==> config.mk <==
export PLATFORM = asap7
export DESIGN_NAME = exu_div_param_ctl
export DESIGN_NICKNAME = d
export VERILOG_FILES = /design/src/rtl/exu_div_param_ctl.sv
export SDC_FILE = /design/constraint.sdc
export NUM_CORES = 1
export LEC_CHECK = 0
export BUFFER_PORTS_ARGS = -buffer_cell BUFx3_ASAP7_75t_R
export CORE_MARGIN = 1.5
export CORE_UTILIZATION = 63
export CORNER = TC
export CTS_CLUSTER_DIAMETER = 25
export DETAILED_ROUTE_END_ITERATION = 10
export PLACE_DENSITY = 0.88
export SETUP_SLACK_MARGIN = 30.0
export SLEW_MARGIN = 20
export SYNTH_ARGS = -nofsm -noshare
export SYNTH_HDL_FRONTEND = slang
export SYNTH_SLANG_ARGS = --single-unit
==> constraint.sdc <==
# times in ps, capacitances in fF
create_clock -name clk -period 680 [get_ports clk]
set_input_delay 68 -clock clk [delete_from_list [all_inputs] [get_ports clk]]
set_output_delay 68 -clock clk [all_outputs]
set_load 2 [all_outputs]
==> src/rtl/exu_div_param_ctl.sv <==
// exu_div_param_ctl: iterative restoring radix-2 integer divider for the EXU.
// Signed/unsigned quotient or remainder, XLEN = 32 or 64.
// Divide-by-zero and signed overflow return a result one cycle after acceptance.
// Optional macro RV_DIV_SMALLNUM_EN adds the same short path when both
// absolute operands are below 16. fast_div_disable turns that path off at run time.
module exu_div_param_ctl #(
  parameter int XLEN = 64
) (
  input  logic            clk,
  input  logic            rst_l,
  input  logic            scan_mode,
  input  logic            flush_lower,
  input  logic            fast_div_disable,
  input  logic            dp_valid,
  input  logic            dp_sign,
  input  logic            dp_rem,
  input  logic [XLEN-1:0] dividend,
  input  logic [XLEN-1:0] divisor,
  output logic            div_stall,
  output logic            finish,
  output logic            finish_early,
  output logic [XLEN-1:0] out
);

  localparam int CW = $clog2(XLEN) + 1;
  localparam logic [CW-1:0] LAST_CNT = CW'(XLEN - 1);

  typedef enum logic [1:0] {IDLE = 2'd0, ITER = 2'd1, FIX = 2'd2} state_t;

  // Two's complement negation
  function automatic logic [XLEN-1:0] neg_f(input logic [XLEN-1:0] v);
    return ~v + {{(XLEN-1){1'b0}}, 1'b1};
  endfunction

  state_t          state_q, state_d;
  logic [CW-1:0]   cnt_q, cnt_d;
  logic [XLEN-1:0] a_q, a_d, b_q, b_d, r_q, r_d, out_q, out_d;
  logic            q_neg_q, q_neg_d, r_neg_q, r_neg_d, rem_q, rem_d, sign_q, sign_d;
  logic            finish_q, finish_d, early_q, early_d, stall_q, stall_d;

  logic            dvd_neg_s, dvs_neg_s, q_neg_s, div_zero_s, ovf_s;
  logic            small_s, short_s, q_bit_s, unused_s;
  logic [XLEN-1:0] dvd_abs_s, dvs_abs_s, short_res_s, small_res_s;
  logic [XLEN-1:0] r_nxt_s, a_nxt_s, fix_res_s;
  logic [XLEN:0]   r_sh_s;
  logic [XLEN+1:0] diff_s;

  // Operand sign analysis and special-case detection at request time
  assign dvd_neg_s  = dp_sign & dividend[XLEN-1];
  assign dvs_neg_s  = dp_sign & divisor[XLEN-1];
  assign q_neg_s    = dvd_neg_s ^ dvs_neg_s;
  assign dvd_abs_s  = dvd_neg_s ? neg_f(dividend) : dividend;
  assign dvs_abs_s  = dvs_neg_s ? neg_f(divisor) : divisor;
  assign div_zero_s = (divisor == {XLEN{1'b0}});
  assign ovf_s      = dp_sign & (dividend == {1'b1, {(XLEN-1){1'b0}}}) & (divisor == {XLEN{1'b1}});

`ifdef RV_DIV_SMALLNUM_EN
  // 4-bit restoring divide; returns {quotient, remainder}
  function automatic logic [7:0] small_div_f(input logic [3:0] n, input logic [3:0] d);
    logic [4:0] r;
    logic [3:0] q;
    r = 5'd0;
    q = 4'd0;
    for (int i = 3; i >= 0; i--) begin
      r = {r[3:0], n[i]};
      if (r >= {1'b0, d}) begin
        r    = r - {1'b0, d};
        q[i] = 1'b1;
      end
    end
    return {q, r[3:0]};
  endfunction

  logic [7:0]      small_qr_s;
  logic [XLEN-1:0] small_q_s, small_r_s;
  assign small_s     = ~fast_div_disable & ~div_zero_s
                     & (dvd_abs_s[XLEN-1:4] == {(XLEN-4){1'b0}})
                     & (dvs_abs_s[XLEN-1:4] == {(XLEN-4){1'b0}});
  assign small_qr_s  = small_div_f(dvd_abs_s[3:0], dvs_abs_s[3:0]);
  assign small_q_s   = {{(XLEN-4){1'b0}}, small_qr_s[7:4]};
  assign small_r_s   = {{(XLEN-4){1'b0}}, small_qr_s[3:0]};
  assign small_res_s = dp_rem ? (dvd_neg_s ? neg_f(small_r_s) : small_r_s)
                              : (q_neg_s ? neg_f(small_q_s) : small_q_s);
  assign unused_s    = ^{scan_mode, diff_s[XLEN]};
`else
  assign small_s     = 1'b0;
  assign small_res_s = {XLEN{1'b0}};
  assign unused_s    = ^{scan_mode, fast_div_disable, diff_s[XLEN]};
`endif

  assign short_s     = div_zero_s | ovf_s | small_s;
  assign short_res_s = div_zero_s ? (dp_rem ? dividend : {XLEN{1'b1}})
                     : ovf_s      ? (dp_rem ? {XLEN{1'b0}} : dividend)
                     : small_res_s;

  // One restoring step: shift in the next dividend bit, trial-subtract the divisor
  assign r_sh_s  = {r_q, a_q[XLEN-1]};
  assign diff_s  = {1'b0, r_sh_s} - {2'b00, b_q};
  assign q_bit_s = ~diff_s[XLEN+1];
  assign r_nxt_s = q_bit_s ? diff_s[XLEN-1:0] : r_sh_s[XLEN-1:0];
  assign a_nxt_s = {a_q[XLEN-2:0], q_bit_s};

  // Sign fix-up of the final quotient/remainder and result selection
  assign fix_res_s = rem_q ? (r_neg_q ? neg_f(r_nxt_s) : r_nxt_s)
                           : ((q_neg_q & sign_q) ? neg_f(a_nxt_s) : a_nxt_s);

  // Next-state logic for the FSM, datapath and registered outputs
  always_comb begin
    state_d  = state_q;
    cnt_d    = cnt_q;
    a_d      = a_q;
    b_d      = b_q;
    r_d      = r_q;
    q_neg_d  = q_neg_q;
    r_neg_d  = r_neg_q;
    rem_d    = rem_q;
    sign_d   = sign_q;
    out_d    = out_q;
    finish_d = 1'b0;
    early_d  = 1'b0;
    stall_d  = stall_q;
    if (flush_lower) begin
      state_d = IDLE;
      cnt_d   = {CW{1'b0}};
      stall_d = 1'b0;
    end else begin
      case (state_q)
        IDLE: begin
          if (dp_valid) begin
            a_d     = dvd_abs_s;
            b_d     = dvs_abs_s;
            r_d     = {XLEN{1'b0}};
            q_neg_d = q_neg_s;
            r_neg_d = dvd_neg_s;
            rem_d   = dp_rem;
            sign_d  = dp_sign;
            cnt_d   = {CW{1'b0}};
            stall_d = 1'b1;
            if (short_s) begin
              state_d  = FIX;
              out_d    = short_res_s;
              finish_d = 1'b1;
              early_d  = 1'b1;
            end else begin
              state_d = ITER;
            end
          end else begin
            stall_d = 1'b0;
          end
        end
        ITER: begin
          a_d   = a_nxt_s;
          r_d   = r_nxt_s;
          cnt_d = cnt_q + {{(CW-1){1'b0}}, 1'b1};
          if (cnt_q == LAST_CNT) begin
            state_d  = FIX;
            out_d    = fix_res_s;
            finish_d = 1'b1;
          end else begin
            state_d = ITER;
          end
        end
        FIX: begin
          state_d = IDLE;
          cnt_d   = {CW{1'b0}};
          stall_d = 1'b0;
        end
        default: begin
          state_d = IDLE;
          cnt_d   = {CW{1'b0}};
          stall_d = 1'b0;
        end
      endcase
    end
  end

  // State and output registers with asynchronous active-low reset
  always_ff @(posedge clk or negedge rst_l) begin
    if (!rst_l) begin
      state_q  <= IDLE;
      cnt_q    <= {CW{1'b0}};
      a_q      <= {XLEN{1'b0}};
      b_q      <= {XLEN{1'b0}};
      r_q      <= {XLEN{1'b0}};
      q_neg_q  <= 1'b0;
      r_neg_q  <= 1'b0;
      rem_q    <= 1'b0;
      sign_q   <= 1'b0;
      out_q    <= {XLEN{1'b0}};
      finish_q <= 1'b0;
      early_q  <= 1'b0;
      stall_q  <= 1'b0;
    end else begin
      state_q  <= state_d;
      cnt_q    <= cnt_d;
      a_q      <= a_d;
      b_q      <= b_d;
      r_q      <= r_d;
      q_neg_q  <= q_neg_d;
      r_neg_q  <= r_neg_d;
      rem_q    <= rem_d;
      sign_q   <= sign_d;
      out_q    <= out_d;
      finish_q <= finish_d;
      early_q  <= early_d;
      stall_q  <= stall_d;
    end
  end

  assign div_stall    = stall_q;
  assign finish       = finish_q;
  assign finish_early = early_q;
  assign out          = out_q;

endmodule

==> key figures <==
Clocking
  • Number of CTS-inserted buffers: 18
  • Clock root buffer: BUFx8
  • CTS tree: done
  • H-tree lvl count: 1
  • CTS Buffer Depth: 3
  • Register clock-pin slew on the reported worst setup and hold paths: 17 ps
  • Worst skew pair latency: about 97 ps
  • Clk sinks: between 200 and 300

Place
  • Placed Area: roughly 460 um^2
  • HPWL Detailed: a little over 9 mm
  • Dpl ws: 6.46 ps
  • Dpl cells: between 3,000 and 4,000
  • GPL Wtd Cong: 0.654
  • PortBufs: 200

Drt
  • DRC viols: 0
  • M3 wire len: 5.61 mm
  • Vias: approximately 37,000
  • Final ANT Viol Nets: 0
  • M4 wire len: roughly 2.3 mm
  • WL/cell: between 2 and 3 um
  • Routed WL: 12.1 mm
  • WL M2: ~3.7 mm
  • Via/cell ratio: 9.04
  • Drt pass-1 iters: 5
  • Initial DRC count: 1,210

Timing
  • Final setup violation count: 0
  • Final Hold Viols: 0
  • Setup repair after global routing missed its margin: yes
  • Fmax achieved: 1530 MHz
  • Clk_skew: 10.9 ps
  • Setup TNS: 0 ps
  • Slew Viols, Final: 0
  • Tightest Pin Transition: roughly 260 ps
  • Min Clock Period, post-route: ~650 ps
  • Slew margin rel.: 19.3%
  • Crit share post-route: around 96%
  • Worst setup margin: 27.5 ps
  • Worst hold slack: 6.29 ps

Synthesis
  • Synth Area per Inst: 0.129 um^2
  • Netlist cell types: 55
  • Synthesis-stage register bit count: about 270
  • Share of synthesized area occupied by flip-flops and latches: between 20% and 30%
  • Synth Instances: about 3,300
  • Mapped Area: ~420 um^2
  • Yosys warnings: 1

Global route
  • Global-route wire length before repair: 17.4 mm
  • GRT Util Overall: between 10% and 20%
  • Total congestion overflow: 0
  • Number of global-route vias before repair: a little over 30,000
  • M2 GRT Util: about two fifths
  • GRT busiest layer: M2
  • M4 Use GR: approximately 6.1%
  • Grt M3 use: between 30% and 40%
  • Largest net degree at the start of global routing: about 120

Floorplan
  • Die ar.: around 840 um^2
  • Die Span X: ~29 um
  • Row count: 95
  • Initial core utilization: between 60% and 70%
  • Die H: around 29 um
  • Core ar.: approximately 660 um^2
  • I/O Pins: between 200 and 250

Setup path
  • Critical path depth: 18
  • Startpoint types: flip-flop
  • Max stage delay cell, worst path: DFFASRHQNx1
  • Worst path cell trace: XNOR2x2, AND2x4, AO32x1, AO221x1, AND2x2, OR4x1, AO21x2, BUFx6f, BUFx4f, BUFx3, AO32x1, AND4x1, BUFx3, AO31x2, OA21x2, XOR2x2, AO21x1, AO22x2
  • Worst setup path class: flip-flop to flip-flop
  • Largest stage delay, worst path: 80 ps
  • Buf/Inv on CP: 4
  • Endpoint class of the critical path: flip-flop
  • Crit Path Max Fanout: 9
  • Critical path arrival: around 730 ps
  • Worst Path Required: ~760 ps
  • CP top delay family: compound AO/OA/AOI/OAI gates
  • Cell count of the worst reg-to-reg path: 18

Pwr
  • Cell Pwr Density: just under 8000 nW/um^2
  • Pleak: ~400 nW
  • Max IR drop VDD: 0.00408 V
  • Overall power: 3.75 mW

Finish
  • Antenna cell count: 0
  • Multi-input logic area: roughly 300 um^2
  • Area growth, synth to finish: 13.1%
  • Fin nets: between 3,000 and 4,000
  • Final instance area: 479 um^2
  • Layout Cells excl Fill: between 4,000 and 5,000
  • Reg area: between 100 and 150 um^2
  • Fillers: around 3,300
  • Ratio of cells with drive above 1 in the final layout: between 40% and 50%
  • Util after Layout: 72.1%

Run status
  • Status: completed

Hold path
  • Worst Hold Class: input pin to async pin

Job
  • Max-capacitance violation count: 0
==> synthesized netlist by cell type (all sizes together) <==
cell	count	share of area [%]
TIEHI	1	0.010
OA211	110	3.0
OAI21	132	3.6
OR4	39	0.94
AOI21	43	1.2
AOI22	9	0.31
XOR2	92	3.5
AO22	40	1.2
AO221	98	3.4
OR3	129	2.7
AND4	113	2.7
NOR2	53	1.1
OA221	2	0.11
AO31	27	1.5
AND5	38	1.1
INV	175	1.8
OA22	8	0.28
OA222	2	0.083
DFFASRHQN	272	24
OA31	10	0.52
OR2	95	2.0
NOR3	18	0.68
AOI211	12	0.50
AOI221	3	0.14
XNOR2	250	9.5
AND3	157	3.2
FA	1	0.048
OA21	303	7.3
NAND2	159	3.3
AO32	49	1.4
NAND3	12	0.45
AO211	12	0.66
BUF	215	3.9
OAI22	58	2.0
MAJ	16	0.50
OR5	14	0.39
AND2	250	5.2
OA33	1	0.034
AO21	261	5.4
==> routing by layer <==
metal / vias up / part of all wire, %
M7: - / 0.27
M6: 6 / 0.11
M5: 18 / 2.9
M4: 344 / 19
M3: 4075 / 47
M2: 19600 / 31
M1: 12900 / -
==> sequential cells by signal (all words and copies together) (netlist names) <==
name          count
a_q              64
b_q              64
cnt_q             7
div_stall         1
finish            1
finish_early      1
out              64
q_neg_q           1
r_neg_q           1
r_q              64
rem_q             1
sign_q            1
state_q           2
==> area by class of cell <==
class	count	share of cell area [%]
Timing Repair Buffer	480	9.34
Tap cell	238	1.45
Multi-Input combinational cell	2617	62.1
Clock inverter	7	0.186
Clock buffer	24	1.33
Inverter	175	1.63
Sequential cell	272	21.5
Tie cell	272	2.48
==> power by group <==
group          leakage [nW]  internal [mW]  switching (mW)  total (mW)
clock                  10.7          0.202           0.190       0.392
combinational           347           1.32            1.26        2.58
sequential             45.9          0.600           0.176       0.777
total                   404           2.12            1.63        3.75
==> tightest hold or removal path, cell delays in order <==
cell and delay, ps:
BUFx2 13, BUFx2 16, BUFx8 33
==> kinds of logic (layout without fill, tap and decap cells) <==
kind of cell / after synthesis / in the layout / share of synthesized area (%)
xor gates and xnor gates: 342 / 342 / 13.0
AOI/OAI and AO/OA: 1180 / 1181 / 32.6
other: 1 / 272 / 0.0103
buffers and inverters: 390 / 686 / 5.75
DFF: 272 / 272 / 24.3
adders and majority gates: 17 / 17 / 0.544
and+or+nand+nor: 1077 / 1077 / 23.8
==> repair_timing <==
action / in CTS / in global routing
gates cloned: 0 / 2
endpoints found under the hold margin: 56 / 29
resized for setup: 9 / 31
hold buffers: 1 / 1
pin swaps: 17 / 55
setup buffers: 45 / 59
endpoints found under the setup margin: 36 / 36
==> final timing paths <==
kind | from | endpoint | slack [ps]
worst min-delay path | rst_l | out[27]$_DFFE_PN0P_ | 6
worst max register to register | r_q[43]$_DFFE_PN0P_ | out[58]$_DFFE_PN0P_ | 28
worst min register to register | out[44]$_DFFE_PN0P_ | out[44]$_DFFE_PN0P_ | 57
worst max-delay path | r_q[43]$_DFFE_PN0P_ | out[58]$_DFFE_PN0P_ | 28
min in group clk | divisor[1] | b_q[1]$_DFFE_PN0P_ | 16
max in group asynchronous | rst_l | b_q[60]$_DFFE_PN0P_ | 496
==> placed cells by master, fill, tap and decap left out, types with 43 or more instances in the layout <==
| cell | instances |
|---|---|
| AND4x1 | 104 |
| OR2x2 | 95 |
| AND2x2 | 246 |
| OAI22x1 | 58 |
| AND3x1 | 150 |
| INVx1 | 167 |
| AOI21x1 | 43 |
| XOR2x2 | 89 |
| OA21x2 | 303 |
| NAND2x1 | 159 |
| DFFASRHQNx1 | 272 |
| TIEHIx1 | 272 |
| AO21x1 | 255 |
| XNOR2x2 | 246 |
| NOR2x1 | 51 |
| OR3x1 | 127 |
| AO32x1 | 48 |
| AO221x1 | 95 |
| OAI21x1 | 132 |
| BUFx3 | 443 |
| OA211x2 | 110 |
(Power assumes the default switching activity.)
